### src/rtl/core_pkg.sv
// Shared encodings for the MEM-stage data-memory controller.
package core_pkg;

    localparam logic [2:0] F3_B  = 3'b000;
    localparam logic [2:0] F3_H  = 3'b001;
    localparam logic [2:0] F3_W  = 3'b010;
    localparam logic [2:0] F3_BU = 3'b100;
    localparam logic [2:0] F3_HU = 3'b101;

    typedef enum logic [1:0] {
        IDLE = 2'd0,
        REQ  = 2'd1,
        DONE = 2'd2
    } mem_state_t;

endpackage

### src/rtl/mem_stall_ctrl_if.sv
// Multi-cycle data bus between the MEM-stage controller (master) and the data slave.
interface mem_stall_ctrl_if #(
    parameter int ADDR_WIDTH = 32
);
    logic                  bus_req;
    logic                  bus_we;
    logic [ADDR_WIDTH-1:0] bus_addr;
    logic [3:0]            bus_be;
    logic [31:0]           bus_wdata;
    logic                  bus_ack;
    logic [31:0]           bus_rdata;

    modport master (
        output bus_req, bus_we, bus_addr, bus_be, bus_wdata,
        input  bus_ack, bus_rdata
    );

    modport slave (
        input  bus_req, bus_we, bus_addr, bus_be, bus_wdata,
        output bus_ack, bus_rdata
    );
endinterface

### src/rtl/mem_stall_ctrl_align.sv
// Byte-lane steering for stores, misalignment detection, and load extension.
module load_store_align
    import core_pkg::*;
(
    input  logic [2:0]  funct3,
    input  logic [1:0]  addr_lo,
    input  logic        is_write,
    input  logic [31:0] wdata,
    output logic [3:0]  be,
    output logic [31:0] wdata_lane,
    output logic        misaligned,
    input  logic [2:0]  ld_funct3,
    input  logic [1:0]  ld_addr_lo,
    input  logic [31:0] ld_word,
    output logic [31:0] ld_data
);
    logic [7:0]  ld_byte;
    logic [15:0] ld_half;

    always_comb begin
        be         = 4'hF;
        wdata_lane = wdata;
        misaligned = 1'b0;
        case (funct3)
            F3_B, F3_BU: begin
                if (is_write) begin
                    be         = 4'b0001 << addr_lo;
                    wdata_lane = {4{wdata[7:0]}};
                end
            end
            F3_H, F3_HU: begin
                misaligned = addr_lo[0];
                if (is_write) begin
                    be         = addr_lo[1] ? 4'b1100 : 4'b0011;
                    wdata_lane = {2{wdata[15:0]}};
                end
            end
            F3_W:    misaligned = (addr_lo != 2'b00);
            default: ;
        endcase
    end

    always_comb begin
        case (ld_addr_lo)
            2'd0:    ld_byte = ld_word[7:0];
            2'd1:    ld_byte = ld_word[15:8];
            2'd2:    ld_byte = ld_word[23:16];
            default: ld_byte = ld_word[31:24];
        endcase
        ld_half = ld_addr_lo[1] ? ld_word[31:16] : ld_word[15:0];
        case (ld_funct3)
            F3_B:    ld_data = {{24{ld_byte[7]}}, ld_byte};
            F3_BU:   ld_data = {24'b0, ld_byte};
            F3_H:    ld_data = {{16{ld_half[15]}}, ld_half};
            F3_HU:   ld_data = {16'b0, ld_half};
            default: ld_data = ld_word;
        endcase
    end
endmodule

### src/rtl/mem_stall_ctrl.sv
// MEM-stage data-memory port controller: turns single-cycle load/store requests
// into req/ack bus transactions and freezes the pipeline while one is in flight.
//
// state | meaning
// IDLE  | no transaction; stall follows a valid access request
// REQ   | bus_req held, waiting for ack or timeout
// DONE  | result/error presented for one cycle, pipeline advances
module mem_stall_ctrl
    import core_pkg::*;
#(
    parameter int TIMEOUT_CYCLES = 16,
    parameter int ADDR_WIDTH     = 32
) (
    input  logic                  clk,
    input  logic                  reset,
    input  logic                  mem_read,
    input  logic                  mem_write,
    input  logic [2:0]            mem_funct3,
    input  logic [ADDR_WIDTH-1:0] mem_addr,
    input  logic [31:0]           mem_wdata,
    output logic [31:0]           mem_rdata,
    output logic                  stall_all,
    output logic                  misaligned,
    output logic                  bus_err,
    mem_stall_ctrl_if.master      bus
);
    localparam int CW = $clog2(TIMEOUT_CYCLES + 1);
    localparam logic [CW-1:0] CNT_LAST = CW'(TIMEOUT_CYCLES - 1);
    localparam logic [CW-1:0] CNT_MAX  = CW'(TIMEOUT_CYCLES);

    mem_state_t    state, state_nxt;
    logic [CW-1:0] cnt;
    logic [31:0]   rdata_q;
    logic          err_q;
    logic [2:0]    f3_q;
    logic [1:0]    lo_q;

    logic          mis_raw, access, capture, ack_take, timeout;
    logic [3:0]    lane_be;
    logic [31:0]   lane_wdata, ld_data;

    load_store_align u_align (
        .funct3     (mem_funct3),
        .addr_lo    (mem_addr[1:0]),
        .is_write   (mem_write),
        .wdata      (mem_wdata),
        .be         (lane_be),
        .wdata_lane (lane_wdata),
        .misaligned (mis_raw),
        .ld_funct3  (f3_q),
        .ld_addr_lo (lo_q),
        .ld_word    (rdata_q),
        .ld_data    (ld_data)
    );

    assign misaligned = mis_raw & (mem_read | mem_write);
    assign access     = (mem_read | mem_write) & ~mis_raw;
    assign mem_rdata  = (state == DONE) ? ld_data : 32'h0;
    assign bus_err    = (state == DONE) & err_q;

    always_comb begin
        state_nxt = state;
        stall_all = 1'b0;
        capture   = 1'b0;
        ack_take  = 1'b0;
        timeout   = 1'b0;
        case (state)
            IDLE: begin
                stall_all = access;
                if (access) begin
                    capture   = 1'b1;
                    state_nxt = REQ;
                end
            end
            REQ: begin
                stall_all = 1'b1;
                // ack wins over a timeout landing in the same cycle
                if (bus.bus_ack) begin
                    ack_take  = 1'b1;
                    state_nxt = DONE;
                end else if (cnt == CNT_LAST) begin
                    timeout   = 1'b1;
                    state_nxt = DONE;
                end
            end
            DONE:    state_nxt = IDLE;
            default: state_nxt = IDLE;
        endcase
    end

    always_ff @(posedge clk) begin
        if (reset) begin
            state         <= IDLE;
            cnt           <= '0;
            rdata_q       <= '0;
            err_q         <= 1'b0;
            f3_q          <= '0;
            lo_q          <= '0;
            bus.bus_req   <= 1'b0;
            bus.bus_we    <= 1'b0;
            bus.bus_addr  <= '0;
            bus.bus_be    <= '0;
            bus.bus_wdata <= '0;
        end else begin
            state <= state_nxt;
            if (capture) begin
                bus.bus_req   <= 1'b1;
                bus.bus_we    <= mem_write;
                bus.bus_addr  <= {mem_addr[ADDR_WIDTH-1:2], 2'b00};
                bus.bus_be    <= lane_be;
                bus.bus_wdata <= mem_write ? lane_wdata : 32'h0;
                f3_q          <= mem_funct3;
                lo_q          <= mem_addr[1:0];
                cnt           <= '0;
                err_q         <= 1'b0;
            end else if (state == REQ) begin
                if (cnt != CNT_MAX) cnt <= cnt + 1'b1;
                if (ack_take) begin
                    bus.bus_req <= 1'b0;
                    rdata_q     <= bus.bus_rdata;
                    err_q       <= 1'b0;
                end else if (timeout) begin
                    bus.bus_req <= 1'b0;
                    rdata_q     <= '0;
                    err_q       <= 1'b1;
                end
            end
        end
    end
endmodule
### src/flat_wrapper.sv
// flat-port wrapper written by rule: the top's interface ports become plain ports
module mem_stall_ctrl_flat import core_pkg::*;
#(
    parameter int TIMEOUT_CYCLES = 16,
    parameter int ADDR_WIDTH     = 32
)
  (clk, reset, mem_read, mem_write, mem_funct3, mem_addr, mem_wdata, mem_rdata, stall_all, misaligned, bus_err, bus_bus_req, bus_bus_we, bus_bus_addr, bus_bus_be, bus_bus_wdata, bus_bus_ack, bus_bus_rdata);
  mem_stall_ctrl_if #(.ADDR_WIDTH(ADDR_WIDTH)) bus_i ();
  input  logic clk;
  input  logic reset;
  input  logic mem_read;
  input  logic mem_write;
  input  logic [2:0] mem_funct3;
  input  logic [ADDR_WIDTH-1:0] mem_addr;
  input  logic [31:0] mem_wdata;
  output logic [31:0] mem_rdata;
  output logic stall_all;
  output logic misaligned;
  output logic bus_err;
  output wire logic [$bits(bus_i.bus_req)-1:0] bus_bus_req;
  output wire logic [$bits(bus_i.bus_we)-1:0] bus_bus_we;
  output wire logic [$bits(bus_i.bus_addr)-1:0] bus_bus_addr;
  output wire logic [$bits(bus_i.bus_be)-1:0] bus_bus_be;
  output wire logic [$bits(bus_i.bus_wdata)-1:0] bus_bus_wdata;
  input wire logic [$bits(bus_i.bus_ack)-1:0] bus_bus_ack;
  input wire logic [$bits(bus_i.bus_rdata)-1:0] bus_bus_rdata;
  assign bus_bus_req = bus_i.bus_req;
  assign bus_bus_we = bus_i.bus_we;
  assign bus_bus_addr = bus_i.bus_addr;
  assign bus_bus_be = bus_i.bus_be;
  assign bus_bus_wdata = bus_i.bus_wdata;
  assign bus_i.bus_ack = bus_bus_ack;
  assign bus_i.bus_rdata = bus_bus_rdata;
  mem_stall_ctrl #(.TIMEOUT_CYCLES(TIMEOUT_CYCLES), .ADDR_WIDTH(ADDR_WIDTH)) u_core (.clk(clk), .reset(reset), .mem_read(mem_read), .mem_write(mem_write), .mem_funct3(mem_funct3), .mem_addr(mem_addr), .mem_wdata(mem_wdata), .mem_rdata(mem_rdata), .stall_all(stall_all), .misaligned(misaligned), .bus_err(bus_err), .bus(bus_i));
endmodule
### config.mk
export PLATFORM = asap7
export DESIGN_NAME = mem_stall_ctrl_flat
export DESIGN_NICKNAME = d
export VERILOG_FILES = /design/src/rtl/core_pkg.sv /design/src/rtl/mem_stall_ctrl_if.sv /design/src/rtl/mem_stall_ctrl_align.sv /design/src/rtl/mem_stall_ctrl.sv /design/src/flat_wrapper.sv
export SDC_FILE = /design/constraint.sdc
export NUM_CORES = 1
export LEC_CHECK = 0
export BUFFER_PORTS_ARGS = -buffer_cell BUFx2_ASAP7_75t_R
export CAP_MARGIN = 20
export CORE_ASPECT_RATIO = 0.7
export CORE_MARGIN = 2
export CORE_UTILIZATION = 45
export CORNER = BC
export CTS_BUF_LIST = BUFx8_ASAP7_75t_R
export CTS_CLUSTER_SIZE = 25
export DETAILED_ROUTE_END_ITERATION = 6
export PLACE_DENSITY = 0.8
export REMOVE_ABC_BUFFERS = 1
export SLEW_MARGIN = 20
export SYNTH_ARGS = -nofsm -noshare
export SYNTH_HDL_FRONTEND = slang
export SYNTH_SLANG_ARGS = --single-unit
### constraint.sdc
# times in ps, capacitances in fF
create_clock -name clk -period 245 [get_ports clk]
set_input_delay 24.5 -clock clk [delete_from_list [all_inputs] [get_ports clk]]
set_output_delay 24.5 -clock clk [all_outputs]
set_load 10 [all_outputs]
==> reports/results.md, run 1 <==
### Floorplan
* **Initial Util** 0.470
* **die area** 316 sq um
* **number of top-level design ports** 209
* **number of rows created at floorplan** 41
* **total core area** 181 sq um
* **die outline width** 20.4 um
* **Die Height** 15.5 um

### Finish
* **area growth from synthesis to layout** 32.7%
* **count of filler cells inserted in the layout** 896
* **ratio of cells with drive above 1 in the final layout** 0.503
* **diode insertion count for antenna repair** 0
* **final layout net count** 1079

### Setup path
* **R2R cell count** 5
* **critical path startpoint category** register
* **crit path kind** register to primary output
* **worst r2r dst** u_core.cnt[1]$_SDFFE_PP0P_
* **R2R setup slack** 30 ps
* **top fanout value on the critical path** 8
* **sort of element at the end of the critical path** primary output
* **WP data arrival** 220 ps
* **required time at the worst-slack endpoint** 221 ps
* **start of the worst register-to-register path** u_core.state[1]$_SDFFE_PP0P_

### Status
* **outcome** completed

### STA
* **unrepaired setup endpoints after global routing** yes
* **endpoints failing setup** 0
* **total count of max-transition violations in the final report** 0
* **upper clock frequency limit** 4090 MHz
* **period utilisation layout** 0.998
* **post-layout min period** 245 ps
* **setup TNS** 0 ps
* **Max-Slew Margin vs Limit** 0.711
* **Worst-Margin Slew** 92.4 ps
* **count of final hold-check violations** 0
* **Final Worst Setup Slack** 0.378 ps
* **clock tree skew after final layout** 3.35 ps

### Yosys
* **share of the yosys chip area belonging to registers** 0.389
* **biggest area consumer among synthesized cells** DFFHQNx1
* **count of synthesis-stage warnings from yosys** 1
* **flop and latch count out of synthesis** 113
* **Post-Synthesis Mean Instance Area** 0.121 sq um
* **Unique masters post-synth** 34
* **main area contributors after synthesis** DFFHQNx1, AO21x1, AO32x1, INVx1, OA21x2
* **synthesized cell area** 84.8 sq um
* **number of standard cells after synthesis** 700
* **top-area cell type share of the netlist area** 0.389

### Min path
* **hold crit path type** input pin to register
* **startpoint of the most critical hold path** bus_bus_rdata[14]
* **cell count of the worst hold path** 3
* **capture endpoint of the worst hold path** u_core.rdata_q[14]$_SDFFE_PP0P_

### Clocking
* **htree depth** 4
* **CTS tree** done
* **clock latency on the worst-skew pair** 47 ps
* **CTS Root Cell** BUFx8
* **Clock Tree Buf Depth** 2
* **number of clock sinks** 113
* **number of CTS-inserted buffers** 17
* **clock-pin slew on the worst setup and hold paths** 12 ps

### Global route
* **global-route wire length before repair** 3790 um
* **via count of the first global-routing pass** 6969
* **total global-route track usage** 0.0933
* **maximum number of pins on one net before global-route repair** 78
* **grt total ovfl** 0

### Route
* **post-route ant nets** 0
* **DR WL M4** 358 um
* **total routed wirelength** 2590 um
* **total M3 wirelength after detailed routing** 1130 um
* **number of iterations in the first detailed-routing pass** 4
* **drt wl/cell** 2.42 um
* **DR vias** 8012
* **routed length on M2** 925 um
* **detailed router's first-iteration violation count** 221
* **number of design rule violations left after detail routing** 0
* **Avg Vias per Cell** 7.49

### Place
* **placed wire-length estimate after detailed placement** 1780 um
* **I/O Buffers** 206
* **worst setup slack before clock tree synthesis** 20.1 ps
* **global placer's final weighted congestion** 0.566

### Power
* **overall power of the completed layout** 2.15 mW
* **highest ir drop seen on vdd** 12.7 mV
* **PwrDens** 19100 nW/um^2
* **leakage power summed over all cells** 72.6 nW

### Run
* **Maximum Capacitance Violations** 0

kinds of logic (layout without fill, tap and decap cells):
| logic type | count (synthesis) | count (layout) | share of synthesized area |
|---|---|---|---|
| DFF | 113 | 113 | 0.389 |
| and+or+nand+nor | 116 | 116 | 0.123 |
| xor gates and xnor gates | 1 | 1 | 0.00189 |
| buffers and inverters | 181 | 465 | 0.120 |
| other | 1 | 2 | 0.000516 |
| AOI/OAI and AO/OA | 288 | 291 | 0.366 |
power by group:
group          total (mW)  switching (mW)  internal [mW]
logic               0.650           0.392          0.259
registers           0.812          0.0305          0.781
clock network       0.688           0.312          0.376
total                2.15           0.734           1.42
how the worst max path moves through the flow:
stage                     to  slack, ps                         from  cells after the start
2_1_floorplan      stall_all        -80                mem_funct3[1]                      4
3_3_place_gp   mem_rdata[25]         25  u_core.lo_q[1]$_SDFFE_PP0P_                      5
3_5_place_dp   mem_rdata[19]         20  u_core.lo_q[1]$_SDFFE_PP0P_                      5
4_1_cts         mem_rdata[0]        0.1  u_core.lo_q[1]$_SDFFE_PP0P_                      7
5_1_grt         mem_rdata[5]         -4  u_core.lo_q[1]$_SDFFE_PP0P_                      7
6_report        mem_rdata[5]        0.4  u_core.lo_q[1]$_SDFFE_PP0P_                      7
state kept, by name (all words and copies together) (netlist names):
name / flops
u_core.bus.bus_wdata: 32
u_core.rdata_q: 32
u_core.bus.bus_addr: 30
u_core.cnt: 5
u_core.bus.bus_be: 4
u_core.f3_q: 3
u_core.lo_q: 2
u_core.state: 2
u_core.bus.bus_req: 1
u_core.bus.bus_we: 1
u_core.err_q: 1
metrics by stage:
step / hold WS [ps] / utilization / instance area, sq um / instances
floorplan: 20.9 / - / 79.8 / 637
finish: 2.37 / 0.623 / 113 / 1070
CTS: 0.0758 / 0.612 / 110 / 1058
global route: -0.493 / 0.623 / 113 / 1070
detailed placement: 39.1 / 0.548 / 99.0 / 943
global placement: 39.0 / 0.548 / 99.0 / 943
synthesized netlist by cell type, drive strengths merged:
master,instances
OR3,7
OR5,1
AND4,6
XOR2,1
AO32,65
AOI21,11
OR2,2
INV,117
AOI22,1
OAI21,2
AO221,6
OA31,2
NOR2,42
AOI211,3
OA21,46
NAND2,9
AND5,1
OAI22,1
OR4,3
OA22,7
AND3,9
AO22,7
AO21,97
TIELO,1
DFFHQN,113
OA211,40
AND2,36
BUF,64
metal layers:
| layer | vias up | GRT usage | share of wire |
|---|---|---|---|
| M1 | 3015 | - | - |
| M2 | 4110 | 0.212 | 0.36 |
| M3 | 725 | 0.165 | 0.43 |
| M4 | 162 | 0.0422 | 0.14 |
| M5 | 0 | 0.0418 | 0.070 |
| M6 | 0 | 0 | 0 |
| M7 | - | 0 | 0 |
worst max-delay path: stages, from the launching register on:
cell and delay [ps]:
DFFHQNx2 44, BUFx6f 18, BUFx6f 15, AND2x2 16
AO21x1 15, AO32x1 22, AOI211x1 13, BUFx3 25
cell usage in the layout, fill, tap and decap left out, types with 2 or more instances in the layout:
master / count
BUFx2: 258
INVx1: 112
DFFHQNx1: 110
AO21x1: 96
AO32x1: 65
OA21x2: 46
NOR2x1: 42
OA211x2: 41
AND2x2: 35
BUFx3: 28
BUFx6f: 23
BUFx8: 19
AOI21x1: 11
NAND2x1: 8
INVx2: 8
AND3x1: 8
OA22x2: 7
AO22x1: 7
AND4x1: 6
AO221x1: 6
OR3x1: 6
BUFx4f: 5
INVx3: 4
AO21x2: 3
AOI211x1: 3
OR4x1: 3
INVx4: 3
DFFHQNx2: 3
OAI21x1: 2
OA31x2: 2
OR2x2: 2
TIELOx1: 2
INVx5: 2
final cells by class:
type | instances | area [sq um] | area share
clock buffers | 19 | 3.32 | 0.0295
flip-flops and latches | 113 | 33.0 | 0.293
clock inverters | 13 | 1.05 | 0.00933
multi-input cells | 408 | 42.0 | 0.373
repair buffers | 316 | 25.5 | 0.227
tie cells | 2 | 0.0875 | 0.000777
well taps | 82 | 2.39 | 0.0212
inverters | 117 | 5.19 | 0.0461
timing repair:
action                     4_1_cts  5_1_grt
pin swaps                        2        8
setup buffers                    7        0
resized for setup               37       48
hold buffers                    72       11
setup endpoints to repair       33       32
hold endpoints to repair        71       11
gates cloned                     4        1
Note: power is estimated with default switching activity, not from simulation.
==> run 2, diff against run 1 <==
--- a/config.mk
+++ b/config.mk
@@ -7,14 +7,16 @@
 export LEC_CHECK = 0
 export BUFFER_PORTS_ARGS = -buffer_cell BUFx2_ASAP7_75t_R
 export CAP_MARGIN = 20
+export CELL_PAD_IN_SITES_DETAIL_PLACEMENT = 1
+export CELL_PAD_IN_SITES_GLOBAL_PLACEMENT = 1
 export CORE_ASPECT_RATIO = 0.7
 export CORE_MARGIN = 2
-export CORE_UTILIZATION = 45
+export CORE_UTILIZATION = 41
 export CORNER = BC
 export CTS_BUF_LIST = BUFx8_ASAP7_75t_R
 export CTS_CLUSTER_SIZE = 25
 export DETAILED_ROUTE_END_ITERATION = 6
-export PLACE_DENSITY = 0.8
+export PLACE_DENSITY = 0.92
 export REMOVE_ABC_BUFFERS = 1
 export SLEW_MARGIN = 20
 export SYNTH_ARGS = -nofsm -noshare
==> reports/results.md, run 2 (same netlist as run 1, synthesis figures left out) <==
### Route
* **drt wl/cell** 2.73 um, +13%
* **top layer in use** M5
* **Avg Vias per Cell** 7.61, +1.6%
* **DR vias** 8071, +0.74%
* **total routed wirelength** 2900 um, +12%
* **total M3 wirelength after detailed routing** 1290 um, +15%
* **number of iterations in the first detailed-routing pass** 6, +2
* **post-route ant nets** 0, unchanged
* **number of design rule violations left after detail routing** 0, unchanged
* **DR WL M4** 379 um, +5.9%
* **routed length on M2** 1070 um, +15%
* **detailed router's first-iteration violation count** 254, +15%

### Finish
* **commonest non-fill, non-tap cells in the layout** BUFx2, INVx1, DFFHQNx1, AO21x1, AO32x1
* **registers with the most flip-flops** u_core.bus.bus_wdata x32, u_core.rdata_q x32, u_core.bus.bus_addr x30
* **leading cell type in the layout, fill and taps excluded** BUFx2
* **final layout net count** 1066, -1.2%
* **area growth from synthesis to layout** 32.7%, about the same
* **diode insertion count for antenna repair** 0, unchanged
* **ratio of cells with drive above 1 in the final layout** 0.501, -0.00252
* **Non-Filler Cell Area, Final** 112 sq um, about the same

### Setup path
* **crit path max-delay cell type** DFFHQNx2
* **cell with the most instances on the worst path** BUFx6f
* **ordered cell list for the critical path** BUFx6f > NAND2x2 > OA211x2 > AO21x2 > OA21x2 > BUFx6f
* **count of buffer and inverter cells on the critical path** 2, -1
* **top fanout value on the critical path** 8, unchanged
* **required time at the worst-slack endpoint** 221 ps, about the same
* **sort of element at the end of the critical path** primary output
* **critical path startpoint category** register
* **cell type group with the largest total delay on the critical path** compound AO/OA/AOI/OAI gates
* **crit path kind** register to primary output
* **WP data arrival** 225 ps, +5 ps
* **largest incremental delay on the critical path** 52 ps, +8 ps

### Power
* **PwrDens** 18900 nW/um^2, -1.2%
* **Reg power frac** 0.384, +0.006
* **leakage power summed over all cells** 73.1 nW, +0.71%
* **Switching Share** 0.345, +0.00337
* **highest ir drop seen on vdd** 6.83 mV, -46%
* **power share of the clock group** 0.307, -0.013
* **net switching power** 0.732 mW, -0.27%
* **relative contribution of combinational cells to total power** 0.310, +0.008
* **P_int** 1.39 mW, -1.7%

### Clocking
* **CTS tree** done
* **Clock Tree Buf Depth** 2, unchanged
* **clock latency on the worst-skew pair** 46 ps, about the same
* **number of CTS-inserted buffers** 17, unchanged
* **htree depth** 4, unchanged
* **clock-pin slew on the worst setup and hold paths** 12 ps, about the same
* **CTS Root Cell** BUFx8
* **number of clock sinks** 113, unchanged

### Floorplan
* **total core area** 199 sq um, +10%
* **die outline width** 21.2 um, +3.8%
* **Initial Util** 0.427, -0.0430
* **number of top-level design ports** 209, unchanged
* **Die Height** 16.0 um, +3.5%
* **die area** 340 sq um, +7.5%
* **number of rows created at floorplan** 43, +4.9%

### Global route
* **global-route wire length before repair** 4260 um, +13%
* **via count of the first global-routing pass** 7436, +6.7%
* **total global-route track usage** 0.0976, +0.00436
* **maximum number of pins on one net before global-route repair** 74, -5.1%
* **grt total ovfl** 0, unchanged

### Place
* **total cell area at the placement stage** 99.2 sq um, +0.18%
* **placed wire-length estimate after detailed placement** 1940 um, +9.1%
* **global placer's final weighted congestion** 0.556, -1.9%
* **I/O Buffers** 206, unchanged

### STA
* **clock tree skew after final layout** 2.63 ps, -0.724 ps
* **unrepaired setup endpoints after global routing** yes
* **total count of max-transition violations in the final report** 0, unchanged
* **Max-Slew Margin vs Limit** 0.499, -0.212
* **endpoints failing setup** 13, +13
* **Final Worst Setup Slack** -4.57 ps, -4.95 ps
* **period utilisation layout** 1.02, +0.0202
* **post-layout min period** 250 ps, +4.95 ps
* **Worst-Margin Slew** 160 ps, +67.9 ps
* **count of final hold-check violations** 0, unchanged
* **setup TNS** -21.6 ps, -21.6 ps
* **upper clock frequency limit** 4010 MHz, -2.0%

### Min path
* **hold crit path type** input pin to register

### Status
* **outcome** complete, but fails checks
* **violated checks** negative setup slack

### Run
* **Maximum Capacitance Violations** 0, unchanged

run 2: cell count changes in the layout (fill, tap and decap cells not counted), moves of 2 or more:
cell,previous run,this run
NAND2x1,8,6
BUFx2,258,246
NAND2x2,1,3
BUFx3,28,17
BUFx6f,23,35
NOR2x2,0,5
NOR2x1,42,37
INVx5,2,0
INVx1,112,115
run 2: metrics by stage:
stage               total power, mW   util  worst slack, ps  hold slack, ps  cells
global placement               1.42  0.499             23.1            39.0    947
global route                   2.17  0.566            -9.77          0.0256   1061
floorplan                      1.27      -            -80.0            20.9    637
detailed placement             1.43  0.499             17.8            39.1    947
finish                         2.12  0.566            -4.57            1.44   1061
CTS                            2.11  0.558           0.0379          0.0551   1059
run 2: tightest hold or removal path, stage by stage:
cell	delay (ps)
BUFx2	10
BUFx2	12
AO32x1	13
run 2: worst paths after layout:
kind | slack (ps) | start | endpoint | cells after the start
max | -5 | u_core.lo_q[1]$_SDFFE_PP0P_ | mem_rdata[7] | 6
min | 1 | bus_bus_rdata[25] | u_core.rdata_q[25]$_SDFFE_PP0P_ | 3
max reg2reg | 26 | u_core.state[1]$_SDFFE_PP0P_ | u_core.rdata_q[7]$_SDFFE_PP0P_ | 4
min reg2reg | 46 | u_core.bus.bus_wdata[8]$_SDFFE_PP0P_ | u_core.bus.bus_wdata[8]$_SDFFE_PP0P_ | 2
run 2: per-layer routing:
metal | GRT usage | vias to the layer above
M1 | - | 2989
M6 | 0 | 0
M2 | 0.219 | 4286
M4 | 0.0466 | 149
M7 | 0 | -
M5 | 0.0367 | 0
M3 | 0.176 | 647
run 2: what timing repair did:
action,in CTS,in global routing
hold buffers,71,1
pin swaps,3,7
setup endpoints to repair,33,32
hold endpoints to repair,71,1
setup buffers,7,0
resized for setup,67,42
cloned,2,1
run 2: layout make-up:
class	instances	area, sq um
Tie cell	2	0.0875
Clock inverter	14	0.904
Tap cell	86	2.51
Inverter	117	5.19
Timing Repair Buffer	303	25.3
Clock buffer	18	3.15
Multi-Input combinational cell	408	42.4
Sequential cell	113	33.0
Fill cell	1486	86.3
run 2: power groups by stage:
stage / combinational (mW) / clock (mW) / sequential (mW)
6_report: 0.658 / 0.651 / 0.815
5_1_grt: 0.679 / 0.677 / 0.818
4_1_cts: 0.644 / 0.654 / 0.814
3_5_place_dp: 0.595 / 0 / 0.833
3_3_place_gp: 0.590 / 0 / 0.832
2_1_floorplan: 0.421 / 0 / 0.847
==> run 3, diff against run 2 <==
==> constraint.sdc (replaced) <==
# times in ps, capacitances in fF
create_clock -name clk -period 258 [get_ports clk]
set_input_delay 25.8 -clock clk [delete_from_list [all_inputs] [get_ports clk]]
set_output_delay 25.8 -clock clk [all_outputs]
set_load 10 [all_outputs]
==> reports/results.md, run 3 (same netlist as run 1, synthesis figures left out) <==
### Finish
* **diode insertion count for antenna repair** 0, unchanged
* **registers with the most flip-flops** u_core.bus.bus_wdata x32, u_core.rdata_q x32, u_core.bus.bus_addr x30
* **final layout net count** 1061, -0.47%
* **leading cell type in the layout, fill and taps excluded** BUFx2
* **area growth from synthesis to layout** 29.8%
* **Non-Filler Cell Area, Final** 110 sq um, -2.2%
* **commonest non-fill, non-tap cells in the layout** BUFx2, INVx1, DFFHQNx1, AO21x1, AO32x1
* **core occupancy in the finished layout** 0.554, -0.0123
* **count of filler cells inserted in the layout** 1537, +3.4%
* **ratio of cells with drive above 1 in the final layout** 0.491, -0.00979

### STA
* **total count of max-transition violations in the final report** 0, unchanged
* **Max-Slew Margin vs Limit** 0.700, +0.201
* **clock tree skew after final layout** 3.37 ps, +0.736 ps
* **endpoints failing setup** 0, -13
* **post-layout min period** 254 ps
* **upper clock frequency limit** 3930 MHz
* **Worst-Margin Slew** 95.9 ps, -64.5 ps
* **count of final hold-check violations** 0, unchanged
* **unrepaired setup endpoints after global routing** yes
* **period utilisation layout** 0.986
* **worst hold margin** 1.68 ps, +0.242 ps
* **setup TNS** 0 ps, +21.6 ps

### Route
* **routed length on M2** 1070 um, +0.75%
* **detailed router's first-iteration violation count** 243, -4.3%
* **post-route ant nets** 0, unchanged
* **Avg Vias per Cell** 7.47, -1.8%
* **drt wl/cell** 2.67 um, -2.1%
* **total routed wirelength** 2820 um, -2.6%
* **DR vias** 7892, -2.2%
* **top layer in use** M5
* **number of iterations in the first detailed-routing pass** 4, -2
* **total M3 wirelength after detailed routing** 1220 um, -5.7%
* **DR WL M4** 350 um, -7.7%
* **number of design rule violations left after detail routing** 0, unchanged

### Setup path
* **critical path startpoint category** register
* **top fanout value on the critical path** 26, +18
* **crit path kind** register to primary output
* **WP data arrival** 228 ps, +3 ps
* **sort of element at the end of the critical path** primary output
* **worst r2r dst** u_core.cnt[3]$_SDFFE_PP0P_
* **start of the worst register-to-register path** u_core.state[1]$_SDFFE_PP0P_
* **Setup crit start** u_core.f3_q[1]$_SDFFE_PP0P_
* **R2R cell count** 5, +1
* **R2R setup slack** 41 ps, +15 ps
* **Critical Path Sink** mem_rdata[7]
* **required time at the worst-slack endpoint** 232 ps, +12 ps

### Clocking
* **clock latency on the worst-skew pair** 47 ps, about the same
* **Clock Tree Buf Depth** 2, unchanged
* **clock-pin slew on the worst setup and hold paths** 12 ps, about the same
* **CTS Root Cell** BUFx8
* **number of CTS-inserted buffers** 17, unchanged
* **htree depth** 4, unchanged
* **CTS tree** done
* **number of clock sinks** 113, unchanged

### Min path
* **hold crit path type** input pin to register

### Power
* **PwrDens** 18700 nW/um^2, -0.77%
* **overall power of the completed layout** 2.06 mW, -2.9%
* **highest ir drop seen on vdd** 6.25 mV, -8.4%
* **leakage power summed over all cells** 69.1 nW, -5.5%

### Global route
* **grt total ovfl** 0, unchanged
* **maximum number of pins on one net before global-route repair** 73, -1.4%
* **total global-route track usage** 0.0945, -0.00307
* **global-route wire length before repair** 4110 um, -3.6%
* **via count of the first global-routing pass** 7237, -2.7%

### Place
* **global placer's final weighted congestion** 0.569, +2.4%
* **total cell area at the placement stage** 98.8 sq um, -0.38%
* **I/O Buffers** 206, unchanged
* **placed wire-length estimate after detailed placement** 1910 um, -1.6%

### Floorplan
* **Initial Util** 0.427, unchanged
* **die area** 340 sq um, unchanged
* **total core area** 199 sq um, unchanged
* **die outline width** 21.2 um, unchanged
* **number of rows created at floorplan** 43, unchanged
* **Die Height** 16.0 um, unchanged
* **number of top-level design ports** 209, unchanged

### Status
* **outcome** completed

### Run
* **Maximum Capacitance Violations** 0, unchanged

[run 3: what timing repair did]
action / 4_1_cts / 5_1_grt
pin swaps: 4 / 3
endpoints found under the hold margin: 71 / 0
setup buffers: 2 / 3
gates cloned: 1 / 3
resized for setup: 18 / 8
setup endpoints to repair: 33 / 30
hold buffers: 71 / 0
[run 3: final cells by class]
cell class,instances,area (sq um),share of cell area
Clock inverter,10,0.700,0.00636
Tie cell,2,0.0875,0.000795
Multi-Input combinational cell,408,42.0,0.381
Clock buffer,22,3.85,0.0350
Sequential cell,113,33.0,0.300
Tap cell,86,2.51,0.0228
Timing Repair Buffer,298,22.8,0.207
Inverter,117,5.16,0.0469
[run 3: per-stage QoR]
step / cells / worst slack, ps
2_1_floorplan: 637 / -69.6
3_3_place_gp: 944 / 23.2
3_5_place_dp: 944 / 21.2
4_1_cts: 1050 / 0.522
5_1_grt: 1056 / -1.82
6_report: 1056 / 3.72
[run 3: worst min-delay path by stage]
stage                       from                              end  slack [ps]  depth (start not counted)
3_5_place_dp    bus_bus_rdata[8]   u_core.rdata_q[8]$_SDFFE_PP0P_          40                          2
6_report                   reset     u_core.state[1]$_SDFFE_PP0P_           2                          2
4_1_cts                    reset     u_core.state[1]$_SDFFE_PP0P_         0.3                          2
2_1_floorplan              reset     u_core.state[1]$_SDFFE_PP0P_          22                          1
5_1_grt        bus_bus_rdata[19]  u_core.rdata_q[19]$_SDFFE_PP0P_         0.5                          3
3_3_place_gp   bus_bus_rdata[24]  u_core.rdata_q[24]$_SDFFE_PP0P_          40                          2
[run 3: where the power goes]
group	switching, mW	total (mW)	internal, mW	leakage, nW
Combinational	0.374	0.610	0.236	46.8
Sequential	0.0291	0.771	0.742	18.5
Clock	0.282	0.680	0.398	3.81
Total	0.685	2.06	1.38	69.1
[run 3: critical path, stage by stage, from the launching register on]
cell      delay [ps]
DFFHQNx2          53
BUFx4f            30
OA21x2            30
OAI22x1           15
OA21x2            19
BUFx2             25
[run 3: routing by layer]
metal	global-route usage	vias up
M1	-	2978
M2	0.208	4184
M3	0.171	587
M4	0.0485	143
M5	0.0377	0
M6	0	0
M7	0	-
